### config.mk
export PLATFORM = asap7
export DESIGN_NAME = kbest_decision_out_flat
export DESIGN_NICKNAME = d
export VERILOG_FILES = /design/src/rtl/kbest_decision_out_if.sv /design/src/rtl/kbest_decision_out.sv /design/src/flat_wrapper.sv
export SDC_FILE = /design/constraint.sdc
export NUM_CORES = 2
export LEC_CHECK = 0
export ABC_AREA = 1
export BUFFER_PORTS_ARGS = -buffer_cell BUFx2_ASAP7_75t_R
export CAP_MARGIN = 20
export CORE_UTILIZATION = 57
export CORNER = BC
export DETAILED_ROUTE_END_ITERATION = 10
export GPL_ROUTABILITY_DRIVEN = 0
export PLACE_DENSITY = 0.76
export SYNTH_ARGS = -nofsm -noshare
export SYNTH_HDL_FRONTEND = slang
export SYNTH_SLANG_ARGS = --single-unit
### constraint.sdc
# times in ps, capacitances in fF
create_clock -name clk -period 490 [get_ports clk]
set_input_delay 49 -clock clk [delete_from_list [all_inputs] [get_ports clk]]
set_output_delay 49 -clock clk [all_outputs]
set_load 1 [all_outputs]
### src/rtl/kbest_decision_out_if.sv
// Output-stage bus of the K-best detector: survivor list in, hard decision + LLRs out.
`ifndef ERR_WL
`define ERR_WL 12
`endif

interface kbest_decision_out_if #(
  parameter int N      = 4,
  parameter int LLR_WL = 8,
  parameter int ERR_WL = `ERR_WL
);
  logic                    in_valid;
  logic                    in_ready;
  logic [4*N*2-1:0]        path_in;
  logic [4*ERR_WL-1:0]     ped_in;
  logic                    out_valid;
  logic                    out_ready;
  logic [N*2-1:0]          out_bits;
  logic [N*2*LLR_WL-1:0]   out_llr;
  logic [ERR_WL-1:0]       out_ped;
  logic                    overflow;

  modport master (
    output in_valid, path_in, ped_in, out_ready,
    input  in_ready, out_valid, out_bits, out_llr, out_ped, overflow
  );

  modport slave (
    input  in_valid, path_in, ped_in, out_ready,
    output in_ready, out_valid, out_bits, out_llr, out_ped, overflow
  );
endinterface

### src/rtl/kbest_decision_out.sv
// Picks the min-PED survivor, derives max-log LLRs over the 4-path list and queues
// results in a small fall-through FIFO guarded by an advisory credit signal.
`ifndef ERR_WL
`define ERR_WL 12
`endif

module kbest_decision_out #(
  parameter int N      = 4,
  parameter int DEPTH  = 4,
  parameter int LLR_WL = 8,
  parameter int ERR_WL = `ERR_WL
) (
  input  logic                 clk,
  input  logic                 rst,
  kbest_decision_out_if.slave  bus
);
  localparam int PW   = N * 2;
  localparam int AW   = $clog2(DEPTH);
  localparam int CW   = AW + 1;
  localparam int LMAX = 2 ** (LLR_WL - 1) - 1;
  localparam logic [LLR_WL-1:0] LLR_POS = LLR_WL'(LMAX);
  localparam logic [LLR_WL-1:0] LLR_NEG = LLR_WL'(-LMAX);

  // S1: raw survivor list
  logic              v1_reg;
  logic [PW-1:0]     path1_reg [4];
  logic [ERR_WL-1:0] ped1_reg  [4];

  // S2: per-pair winner plus per-bit class minima, indexed [(pair*2+val)*PW+bit]
  logic              v2_reg;
  logic [PW-1:0]     ppath_next [2];
  logic [ERR_WL-1:0] pped_next  [2];
  logic [4*PW-1:0]   chas_next;
  logic [ERR_WL-1:0] cmin_next  [4*PW];
  logic [PW-1:0]     ppath2_reg [2];
  logic [ERR_WL-1:0] pped2_reg  [2];
  logic [4*PW-1:0]   chas2_reg;
  logic [ERR_WL-1:0] cmin2_reg  [4*PW];

  // S3: final decision
  logic               v3_reg;
  logic               b1_wins;
  logic [PW-1:0]      best_path_next;
  logic [ERR_WL-1:0]  best_ped_next;
  logic [PW*LLR_WL-1:0] llr_next;
  logic [PW-1:0]      bits3_reg;
  logic [ERR_WL-1:0]  ped3_reg;
  logic [PW*LLR_WL-1:0] llr3_reg;

  // FIFO
  logic [PW-1:0]        mem_bits [DEPTH];
  logic [ERR_WL-1:0]    mem_ped  [DEPTH];
  logic [PW*LLR_WL-1:0] mem_llr  [DEPTH];
  logic [AW-1:0]        wr_ptr_reg, rd_ptr_reg;
  logic [CW-1:0]        count_reg;
  logic                 overflow_reg;
  logic                 push, pop, in_ready, out_valid;

  // Credit counts everything already committed downstream of the input.
  assign in_ready  = (int'(count_reg) + int'(v1_reg) + int'(v2_reg) + int'(v3_reg)) < DEPTH;
  assign out_valid = (count_reg != '0);
  assign push      = v3_reg;
  assign pop       = out_valid & bus.out_ready;

  assign bus.in_ready  = in_ready;
  assign bus.out_valid = out_valid;
  assign bus.overflow  = overflow_reg;
  assign bus.out_bits  = out_valid ? mem_bits[rd_ptr_reg] : '0;
  assign bus.out_ped   = out_valid ? mem_ped[rd_ptr_reg]  : '0;
  assign bus.out_llr   = out_valid ? mem_llr[rd_ptr_reg]  : '0;

  for (genvar gi = 0; gi < 2; gi++) begin : g_pair
    logic b_wins;
    assign b_wins         = ped1_reg[2*gi+1] < ped1_reg[2*gi];
    assign pped_next[gi]  = b_wins ? ped1_reg[2*gi+1]  : ped1_reg[2*gi];
    assign ppath_next[gi] = b_wins ? path1_reg[2*gi+1] : path1_reg[2*gi];
    for (genvar gv = 0; gv < 2; gv++) begin : g_val
      for (genvar gb = 0; gb < PW; gb++) begin : g_bit
        logic ha, hb;
        assign ha = (path1_reg[2*gi][gb]   == 1'(gv));
        assign hb = (path1_reg[2*gi+1][gb] == 1'(gv));
        assign chas_next[(gi*2+gv)*PW+gb] = ha | hb;
        assign cmin_next[(gi*2+gv)*PW+gb] =
          (ha && (!hb || ped1_reg[2*gi] <= ped1_reg[2*gi+1])) ? ped1_reg[2*gi] : ped1_reg[2*gi+1];
      end
    end
  end

  // Pair 0 holds the lower path indices, so it wins ties.
  assign b1_wins        = pped2_reg[1] < pped2_reg[0];
  assign best_path_next = b1_wins ? ppath2_reg[1] : ppath2_reg[0];
  assign best_ped_next  = b1_wins ? pped2_reg[1]  : pped2_reg[0];

  for (genvar gb = 0; gb < PW; gb++) begin : g_llr
    logic                h0, h1;
    logic [ERR_WL-1:0]   m0, m1;
    logic signed [ERR_WL:0] diff;
    logic [LLR_WL-1:0]   llr_b;
    assign h0 = chas2_reg[gb] | chas2_reg[2*PW+gb];
    assign h1 = chas2_reg[PW+gb] | chas2_reg[3*PW+gb];
    assign m0 = (chas2_reg[gb] && (!chas2_reg[2*PW+gb] || cmin2_reg[gb] <= cmin2_reg[2*PW+gb]))
                ? cmin2_reg[gb] : cmin2_reg[2*PW+gb];
    assign m1 = (chas2_reg[PW+gb] && (!chas2_reg[3*PW+gb] || cmin2_reg[PW+gb] <= cmin2_reg[3*PW+gb]))
                ? cmin2_reg[PW+gb] : cmin2_reg[3*PW+gb];
    assign diff = $signed({1'b0, m1}) - $signed({1'b0, m0});
    always_comb begin
      llr_b = diff[LLR_WL-1:0];
      if (best_path_next[gb] ? !h0 : !h1)
        llr_b = best_path_next[gb] ? LLR_NEG : LLR_POS;
      else if (int'(diff) > LMAX)
        llr_b = LLR_POS;
      else if (int'(diff) < -LMAX)
        llr_b = LLR_NEG;
    end
    assign llr_next[gb*LLR_WL +: LLR_WL] = llr_b;
  end

  always_ff @(posedge clk or negedge rst) begin
    if (!rst) begin
      v1_reg <= 1'b0;
      v2_reg <= 1'b0;
      v3_reg <= 1'b0;
      for (int i = 0; i < 4; i++) begin
        path1_reg[i] <= '0;
        ped1_reg[i]  <= '0;
      end
      for (int i = 0; i < 2; i++) begin
        ppath2_reg[i] <= '0;
        pped2_reg[i]  <= '0;
      end
      for (int i = 0; i < 4*PW; i++) cmin2_reg[i] <= '0;
      chas2_reg <= '0;
      bits3_reg <= '0;
      ped3_reg  <= '0;
      llr3_reg  <= '0;
    end else begin
      v1_reg     <= bus.in_valid & in_ready;
      for (int i = 0; i < 4; i++) begin
        path1_reg[i] <= bus.path_in[i*PW +: PW];
        ped1_reg[i]  <= bus.ped_in[i*ERR_WL +: ERR_WL];
      end
      v2_reg     <= v1_reg;
      ppath2_reg <= ppath_next;
      pped2_reg  <= pped_next;
      chas2_reg  <= chas_next;
      cmin2_reg  <= cmin_next;
      v3_reg     <= v2_reg;
      bits3_reg  <= best_path_next;
      ped3_reg   <= best_ped_next;
      llr3_reg   <= llr_next;
    end
  end

  always_ff @(posedge clk) begin
    if (push) begin
      mem_bits[wr_ptr_reg] <= bits3_reg;
      mem_ped[wr_ptr_reg]  <= ped3_reg;
      mem_llr[wr_ptr_reg]  <= llr3_reg;
    end
  end

  always_ff @(posedge clk or negedge rst) begin
    if (!rst) begin
      wr_ptr_reg   <= '0;
      rd_ptr_reg   <= '0;
      count_reg    <= '0;
      overflow_reg <= 1'b0;
    end else begin
      if (push) wr_ptr_reg <= wr_ptr_reg + AW'(1);
      if (pop)  rd_ptr_reg <= rd_ptr_reg + AW'(1);
      if (push && !pop)      count_reg <= count_reg + CW'(1);
      else if (pop && !push) count_reg <= count_reg - CW'(1);
      if (bus.in_valid && !in_ready) overflow_reg <= 1'b1;
    end
  end
endmodule

### src/flat_wrapper.sv
// flat-port wrapper written by rule: the top's interface ports become plain ports
module kbest_decision_out_flat 
#(
  parameter int N      = 4,
  parameter int DEPTH  = 4,
  parameter int LLR_WL = 8,
  parameter int ERR_WL = `ERR_WL
)
  (clk, rst, bus_in_valid, bus_path_in, bus_ped_in, bus_out_ready, bus_in_ready, bus_out_valid, bus_out_bits, bus_out_llr, bus_out_ped, bus_overflow);
  kbest_decision_out_if #(.N(N), .LLR_WL(LLR_WL), .ERR_WL(ERR_WL)) bus_i ();
  input  logic clk;
  input  logic rst;
  input wire logic [$bits(bus_i.in_valid)-1:0] bus_in_valid;
  input wire logic [$bits(bus_i.path_in)-1:0] bus_path_in;
  input wire logic [$bits(bus_i.ped_in)-1:0] bus_ped_in;
  input wire logic [$bits(bus_i.out_ready)-1:0] bus_out_ready;
  output wire logic [$bits(bus_i.in_ready)-1:0] bus_in_ready;
  output wire logic [$bits(bus_i.out_valid)-1:0] bus_out_valid;
  output wire logic [$bits(bus_i.out_bits)-1:0] bus_out_bits;
  output wire logic [$bits(bus_i.out_llr)-1:0] bus_out_llr;
  output wire logic [$bits(bus_i.out_ped)-1:0] bus_out_ped;
  output wire logic [$bits(bus_i.overflow)-1:0] bus_overflow;
  assign bus_i.in_valid = bus_in_valid;
  assign bus_i.path_in = bus_path_in;
  assign bus_i.ped_in = bus_ped_in;
  assign bus_i.out_ready = bus_out_ready;
  assign bus_in_ready = bus_i.in_ready;
  assign bus_out_valid = bus_i.out_valid;
  assign bus_out_bits = bus_i.out_bits;
  assign bus_out_llr = bus_i.out_llr;
  assign bus_out_ped = bus_i.out_ped;
  assign bus_overflow = bus_i.overflow;
  kbest_decision_out #(.N(N), .DEPTH(DEPTH), .LLR_WL(LLR_WL), .ERR_WL(ERR_WL)) u_core (.clk(clk), .rst(rst), .bus(bus_i));
endmodule
Word level (Yosys, flattened, before mapping):

Memories as Yosys holds them, arrays and structs flattened.
Index checks and enable logic that the tools add are counted.

* memories: 3
* output and inout port bits: 87
* bits in registers: 631
* logic and storage cells: 446
* input bits: 84
* bits in writable memories: 336

* add/sub/neg operators: 15
* bitwise gates (word level): 82
* order comparisons: 38
* mux-type cells: 101
* reduce and logical (&&, ||, !) cells: 152

Memory list
* u_core.mem_llr: depth 4, width 64, read ports 1, clocked after Yosys merged registers in 0, write ports 1, RTL line kbest_decision_out.sv:53 `logic [PW*LLR_WL-1:0] mem_llr [DEPTH];`
* u_core.mem_ped: depth 4, width 12, read ports 1, clocked after Yosys merged registers in 0, write ports 1, RTL line kbest_decision_out.sv:52 `logic [ERR_WL-1:0] mem_ped [DEPTH];`
* u_core.mem_bits: depth 4, width 8, read ports 1, clocked after Yosys merged registers in 0, write ports 1, RTL line kbest_decision_out.sv:51 `logic [PW-1:0] mem_bits [DEPTH];`

Operators with widths (number)
* two-way mux 12 bit: 52
* two-way mux 8 bit: 36
* <= comparator 12 bit: 18
* > comparator 13 x 8 -> 1 bit, second input constant: 8
* less-than comparator 13 x 8 -> 1 bit, second input constant: 8
* subtractor 12 x 12 -> 13 bit: 8
* adder 32 x 2 -> 32 bit: 2
* two-way mux 64 bit: 1
* logical AND 1 bit: 51
* zero test 1 bit: 51
* logical OR 1 bit: 48
* bitwise OR 1 bit: 48
* less-than comparator 12 bit: 3
* less-than comparator 32 x 4 -> 1 bit, second input constant: 1
* NOT 1 bit: 32
* two-way mux 1 bit: 10
* two-way mux 3 bit: 2
* adder 2 x 1 -> 2 bit, second input constant: 2
* adder 3 x 1 -> 4 bit: 1
* adder 3 x 1 -> 3 bit, second input constant: 1
* nonzero test 3 bit: 1
* subtractor 3 x 1 -> 3 bit, second input constant: 1
* bitwise AND 1 bit: 2
* nonzero test 2 bit: 1

Longest topological paths before layout:

* word-level depth: 9
* depth in mapped cells: 26
* mapped depth without buffers: 25

Least setup slack after synthesis:

No wires, ideal clock.

* path kind: reg-to-reg
* start: register u_core.cmin2_reg[117] (netlist bit)
* end: register u_core.llr3_reg[50]
* arrival: 447.1 ps
* stages on the path, launching flop included: 24
* clock period less this slack: 462.4 ps
* data required time: 474.7 ps
* library setup time: 15.3 ps
* slack: 27.6 ps
* path buffers: 1
* path through: DFFASRHQNx1 -> XNOR2x2 -> NAND3x1 -> INVx1 -> NAND2x1 -> NOR2x1 -> NAND2x1 -> NAND2x1 -> AOI21x1 -> BUFx3 -> NAND2x1 -> NAND2x1 -> INVx1 -> FAx1 -> INVx1 -> AOI21x1 -> OAI21x1 -> OAI21x1 -> AOI21x1 -> XOR2x2 -> NOR2x1 -> NAND3x1 -> AOI21x1 -> OAI21x1

* longest elaborated chain between the ends: 9
* elaborated cells between the ends (all ways): 10
* classes of those cells: add/sub (1); order compare (3); mux (4); reduce/logical (2)

RTL lines
* from (decl): RTL line kbest_decision_out.sv:38 `logic [ERR_WL-1:0] cmin2_reg [4*PW];`
* from (signal assigned): RTL line kbest_decision_out.sv:146 `cmin2_reg <= cmin_next;`
* <= comparator 12 bit: RTL line kbest_decision_out.sv:101 `assign m0 = (chas2_reg[gb] && (!chas2_reg[2*PW+gb] || cmin2_reg[gb] <= cmin2_reg[2*PW+gb]))`
* logical OR 1 bit: RTL line kbest_decision_out.sv:101
* logical AND 1 bit: RTL line kbest_decision_out.sv:101
* two-way mux 12 bit (*): RTL line kbest_decision_out.sv:102 `? cmin2_reg[gb] : cmin2_reg[2*PW+gb];`
* subtractor 12 x 12 -> 13 bit (*): RTL line kbest_decision_out.sv:105 `assign diff = $signed({1'b0, m1}) - $signed({1'b0, m0});`
* less-than comparator 13 x 8 -> 1 bit: RTL line kbest_decision_out.sv:112 `else if (int'(diff) < -LMAX)`
* two-way mux 8 bit: RTL line kbest_decision_out.sv:112
* two-way mux 8 bit (*): RTL line kbest_decision_out.sv:110 `else if (int'(diff) > LMAX)`
* two-way mux 8 bit (*): RTL line kbest_decision_out.sv:108 `if (best_path_next[gb] ? !h0 : !h1)`
* via u_core.g_llr[6].llr_b[2]: RTL line kbest_decision_out.sv:98 `logic [LLR_WL-1:0] llr_b;`
* to (signal assigned): RTL line kbest_decision_out.sv:150 `llr3_reg <= llr_next;`
* to (decl): RTL line kbest_decision_out.sv:48 `logic [PW*LLR_WL-1:0] llr3_reg;`

The timed path passes the listed nets; every way through them passes the cells marked *.
A chain may end at the register's enable or synchronous reset.

Worst setup path in the final report:

* start: register u_core.cmin2_reg[11] (netlist bit)
* end: register u_core.llr3_reg[61]

* longest elaborated chain between the ends: 9
* elaborated cells between the ends (all ways): 10
* classes of those cells: add/sub (1); order compare (3); mux (4); reduce/logical (2)

RTL lines
* <= comparator 12 bit: RTL line kbest_decision_out.sv:103 `assign m1 = (chas2_reg[PW+gb] && (!chas2_reg[3*PW+gb] || cmin2_reg[PW+gb] <= cmin2_reg[3*PW+gb]))`
* logical OR 1 bit: RTL line kbest_decision_out.sv:103
* logical AND 1 bit: RTL line kbest_decision_out.sv:103
* two-way mux 12 bit (*): RTL line kbest_decision_out.sv:104 `? cmin2_reg[PW+gb] : cmin2_reg[3*PW+gb];`
* subtractor 12 x 12 -> 13 bit (*): RTL line kbest_decision_out.sv:105
* less-than comparator 13 x 8 -> 1 bit: RTL line kbest_decision_out.sv:112
* two-way mux 8 bit: RTL line kbest_decision_out.sv:112
* two-way mux 8 bit (*): RTL line kbest_decision_out.sv:110
* two-way mux 8 bit (*): RTL line kbest_decision_out.sv:108
* via u_core.g_llr[7].llr_b[5]: RTL line kbest_decision_out.sv:98

Marked as above.

==> metrics.md <==
| Metric | Value |
|---|---|
| Crit path DAT | `540 ps` |
| Status | `finished, final reports clean` |
| Buffers on Ports | `170` |
| Die width | `41.17 um` |
| Synth Cell Area | `874.7 um^2` |
| RSZ-0062 raised after global routing | `false` |
| TritonCTS clock tree | `built` |
| Via count | `61860` |
| # diodes | `0` |
| Critical path class | `flop to flop` |
| # Max-Cap Violations | `0` |
| Placed Area | `912.2 um^2` |
| Layout Utilization | `63.29%` |
| Tot GR Track Use | `14.85%` |
| Final Max Slew Viols | `0` |
| Postcts setup bufs | `0` |
| Post-route cell area | `962.0 um^2` |
| Worst Skew | `12.63 ps` |
| Switching part of the total | `40.68%` |
| Endpoints failing setup | `0` |
| Post-synthesis sequential area ratio | `38.55%` |
| Nets@finish | `7925` |
| Sequential power share | `32.5%` |
| Clk slew on worst S/H paths | `21 ps` |
| Clock sinks | `967` |
| Req. time, crit path | `559 ps` |
| Max FFs per register | `384` |
| I/O pin count | `171` |
| DR DRC count | `0` |
| Post-layout min period | `470.3 ps` |
| Cell Pwr Density | `14650 mW/mm^2` |
| RR Startpoint | `u_core.cmin2_reg[11]` |
| First-pass GRT wire length | `31490 um` |
| Max_slew headroom | `31.55%` |
| M4 WL post-DR | `2975 um` |
| Setup WS post-layout | `19.72 ps` |
| Hold_sp | `bus_path_in[23]` |
| Register bit count reported by yosys | `967` |
| Setup TNS | `0 ps` |
| Worst setup path startpoint | `u_core.cmin2_reg[11]` |
| Max rail drop VDD | `6484 uV` |
| Mapped Cells | `6818` |
| CTS buffer count | `50` |
| F_max | `2126 MHz` |
| Routed WL | `21420 um` |
| Ratio of cells with drive above 1 in the final layout | `22.79%` |
| Ys Warns | `1` |
| DR pass1 iterations | `4` |
| H-tree levels | `2` |
| Async S/R FF share, synth | `65.25%` |
| Final Cycle Share | `95.98%` |
| Internal power | `0.008361 W` |
| DP HPWL | `14570 um` |
| Vias/cell | `7.513` |
| Min-delay worst type | `primary input to flop` |
| Final hold vios | `0` |
| Die area | `0.001695 mm^2` |
| Synth Flop Type | `DFFASRHQNx1` |
| DRT M2 WL | `7133 um` |
| Max FO, Critical Path | `14` |
| Clock power frac | `15.6%` |
| Crit start category | `flop` |
| Starting DRT DRC Count | `1350` |
| Die Y | `41.17 um` |
| Vias in the first global route | `54420` |
| Largest net degree at the start of global routing | `120` |
| Deepest clock path buffer count | `3` |
| Commonest non-fill, non-tap cell in the layout | `NAND2x1` |
| Worst skew pair latency | `88 ps` |
| LEAKAGE | `504.2 nW` |
| CP endpoint kind | `flop` |
| Switch Pwr | `0.005735 W` |
| Hold slack | `5.783 ps` |
| Antenna-violating nets left | `0` |
| M3 WL | `10740 um` |
| Gr ovfl total | `0` |
| Worst-margin pin slew | `219.1 ps` |
| Dpl ws | `33.95 ps` |
| Syn Area/Cell | `0.1283 um^2` |
| Syn-to-layout area delta | `9.979%` |
| CTS root buffer | `BUFx8` |
| Routed len/inst | `2.601 um` |
| Row Count | `144` |
| Commonest non-fill, non-tap cells in the layout | `NAND2x1, NOR2x1, INVx1` |
| Count of cell types in the netlist | `42` |
| Core Footprint | `0.001520 mm^2` |
| Logic gate share of total power | `51.9%` |
| Starting Density | `57.54%` |
[stage by stage]
step	cells	total power [W]
after floorplan	7448	0.01078
after global placement	7758	0.01180
after detailed placement	7758	0.01187
after CTS	8234	0.01408
after global routing	8234	0.01454
final	8234	0.01410
[cell usage after synthesis (all sizes together), types with 2 or more instances]
| cell | n | area (um^2) |
|---|---|---|
| NAND2 | 1114 | 97.74 |
| DFFHQN | 336 | 97.98 |
| AOI22 | 21 | 3.062 |
| OR3 | 3 | 0.2770 |
| XOR2 | 224 | 35.94 |
| AO221 | 3 | 0.4374 |
| OAI22 | 15 | 2.187 |
| AO21 | 727 | 63.60 |
| OA211 | 3 | 0.3499 |
| XNOR2 | 82 | 13.15 |
| AND2 | 74 | 6.474 |
| NAND3 | 35 | 5.613 |
| OA22 | 4 | 0.5832 |
| OAI21 | 329 | 38.37 |
| AND5 | 2 | 0.2333 |
| AND4 | 2 | 0.2041 |
| AO22 | 7 | 0.9185 |
| AND3 | 41 | 3.587 |
| OA21 | 513 | 52.36 |
| MAJ | 45 | 5.905 |
| OR4 | 5 | 0.5103 |
| OR2 | 32 | 2.799 |
| BUF | 359 | 26.75 |
| AOI21 | 495 | 57.74 |
| FA | 9 | 1.837 |
| DFFASRHQN | 631 | 239.2 |
| AOI211 | 6 | 1.050 |
| INV | 791 | 34.92 |
| NOR2 | 896 | 78.79 |
| NOR3 | 13 | 2.085 |
[cells by family after synthesis]
group | synth area share [%]
AO/OA/AOI/OAI | 25.23
XOR/XNOR | 5.612
adder cells (fa/ha/maj) | 0.8851
buffers and inverters | 7.051
flip-flops | 38.55
other | 0.005001
AND/OR/NAND/NOR | 22.67
[per-layer routing]
layer  GRT usage, %  up-vias  part of all wire (%)
M7                0        -                0.0047
M2            35.11    34180                    33
M5            2.673        8                   2.6
M6                0        2                 0.014
M1                -    23060                     -
M4            3.484      358                    14
M3            31.17     4246                    50
[final cells by class]
| cell class | instances | area, um^2 |
|---|---|---|
| Timing Repair Buffer | 691 | 53.71 |
| Clock inverter | 27 | 4.024 |
| Clock buffer | 66 | 17.85 |
| Tap cell | 361 | 10.53 |
| Fill cell | 7766 | 558.1 |
| Tie cell | 631 | 27.60 |
| Inverter | 791 | 34.96 |
| Multi-Input combinational cell | 4700 | 476.1 |
| Sequential cell | 967 | 337.2 |
[final timing paths]
kind	slack, ps	cells after the start	endpoint
max in group asynchronous	383	3	u_core.cmin2_reg[195]
worst max-delay path	20	22	u_core.llr3_reg[61]
min in group asynchronous	11	3	u_core.bus.overflow
worst max register to register	20	22	u_core.llr3_reg[61]
worst min-delay path	6	5	u_core.g_pair[1].g_val[1].g_bit[7].ha
worst min register to register	35	1	u_core.chas2_reg[8]
[repair_timing]
action	4_1_cts	5_1_grt
resized for setup	0	0
hold buffers	383	0
hold endpoints to repair	129	0
[power groups by stage]
stage	clock network [W]	logic (W)	registers, W
3_5_place_dp	0	0.00722	0.00465
6_report	0.00221	0.00731	0.00458
4_1_cts	0.00220	0.00730	0.00458
3_3_place_gp	0	0.00716	0.00464
5_1_grt	0.00229	0.00764	0.00462
2_1_floorplan	0	0.00628	0.00450
[critical path: stages, from the launching register on]
cell and delay, ps:
DFFASRHQNx1 51, XOR2x2 33, NOR2x1 14, NAND2x1 20
INVx1 10, NAND2x1 11, NOR2x1 12, NOR2x1 12
OAI21x1 27, INVx2 42, AOI21x1 21, FAx1 22
INVx1 15, AOI21x1 13, OAI21x1 13, OAI21x1 20
XOR2x2 28, NOR2x1 9, NAND2x1 9, NOR2x1 9
AOI21x1 18, AOI21x1 25, OAI21x1 10
(Power assumes the default switching activity.)
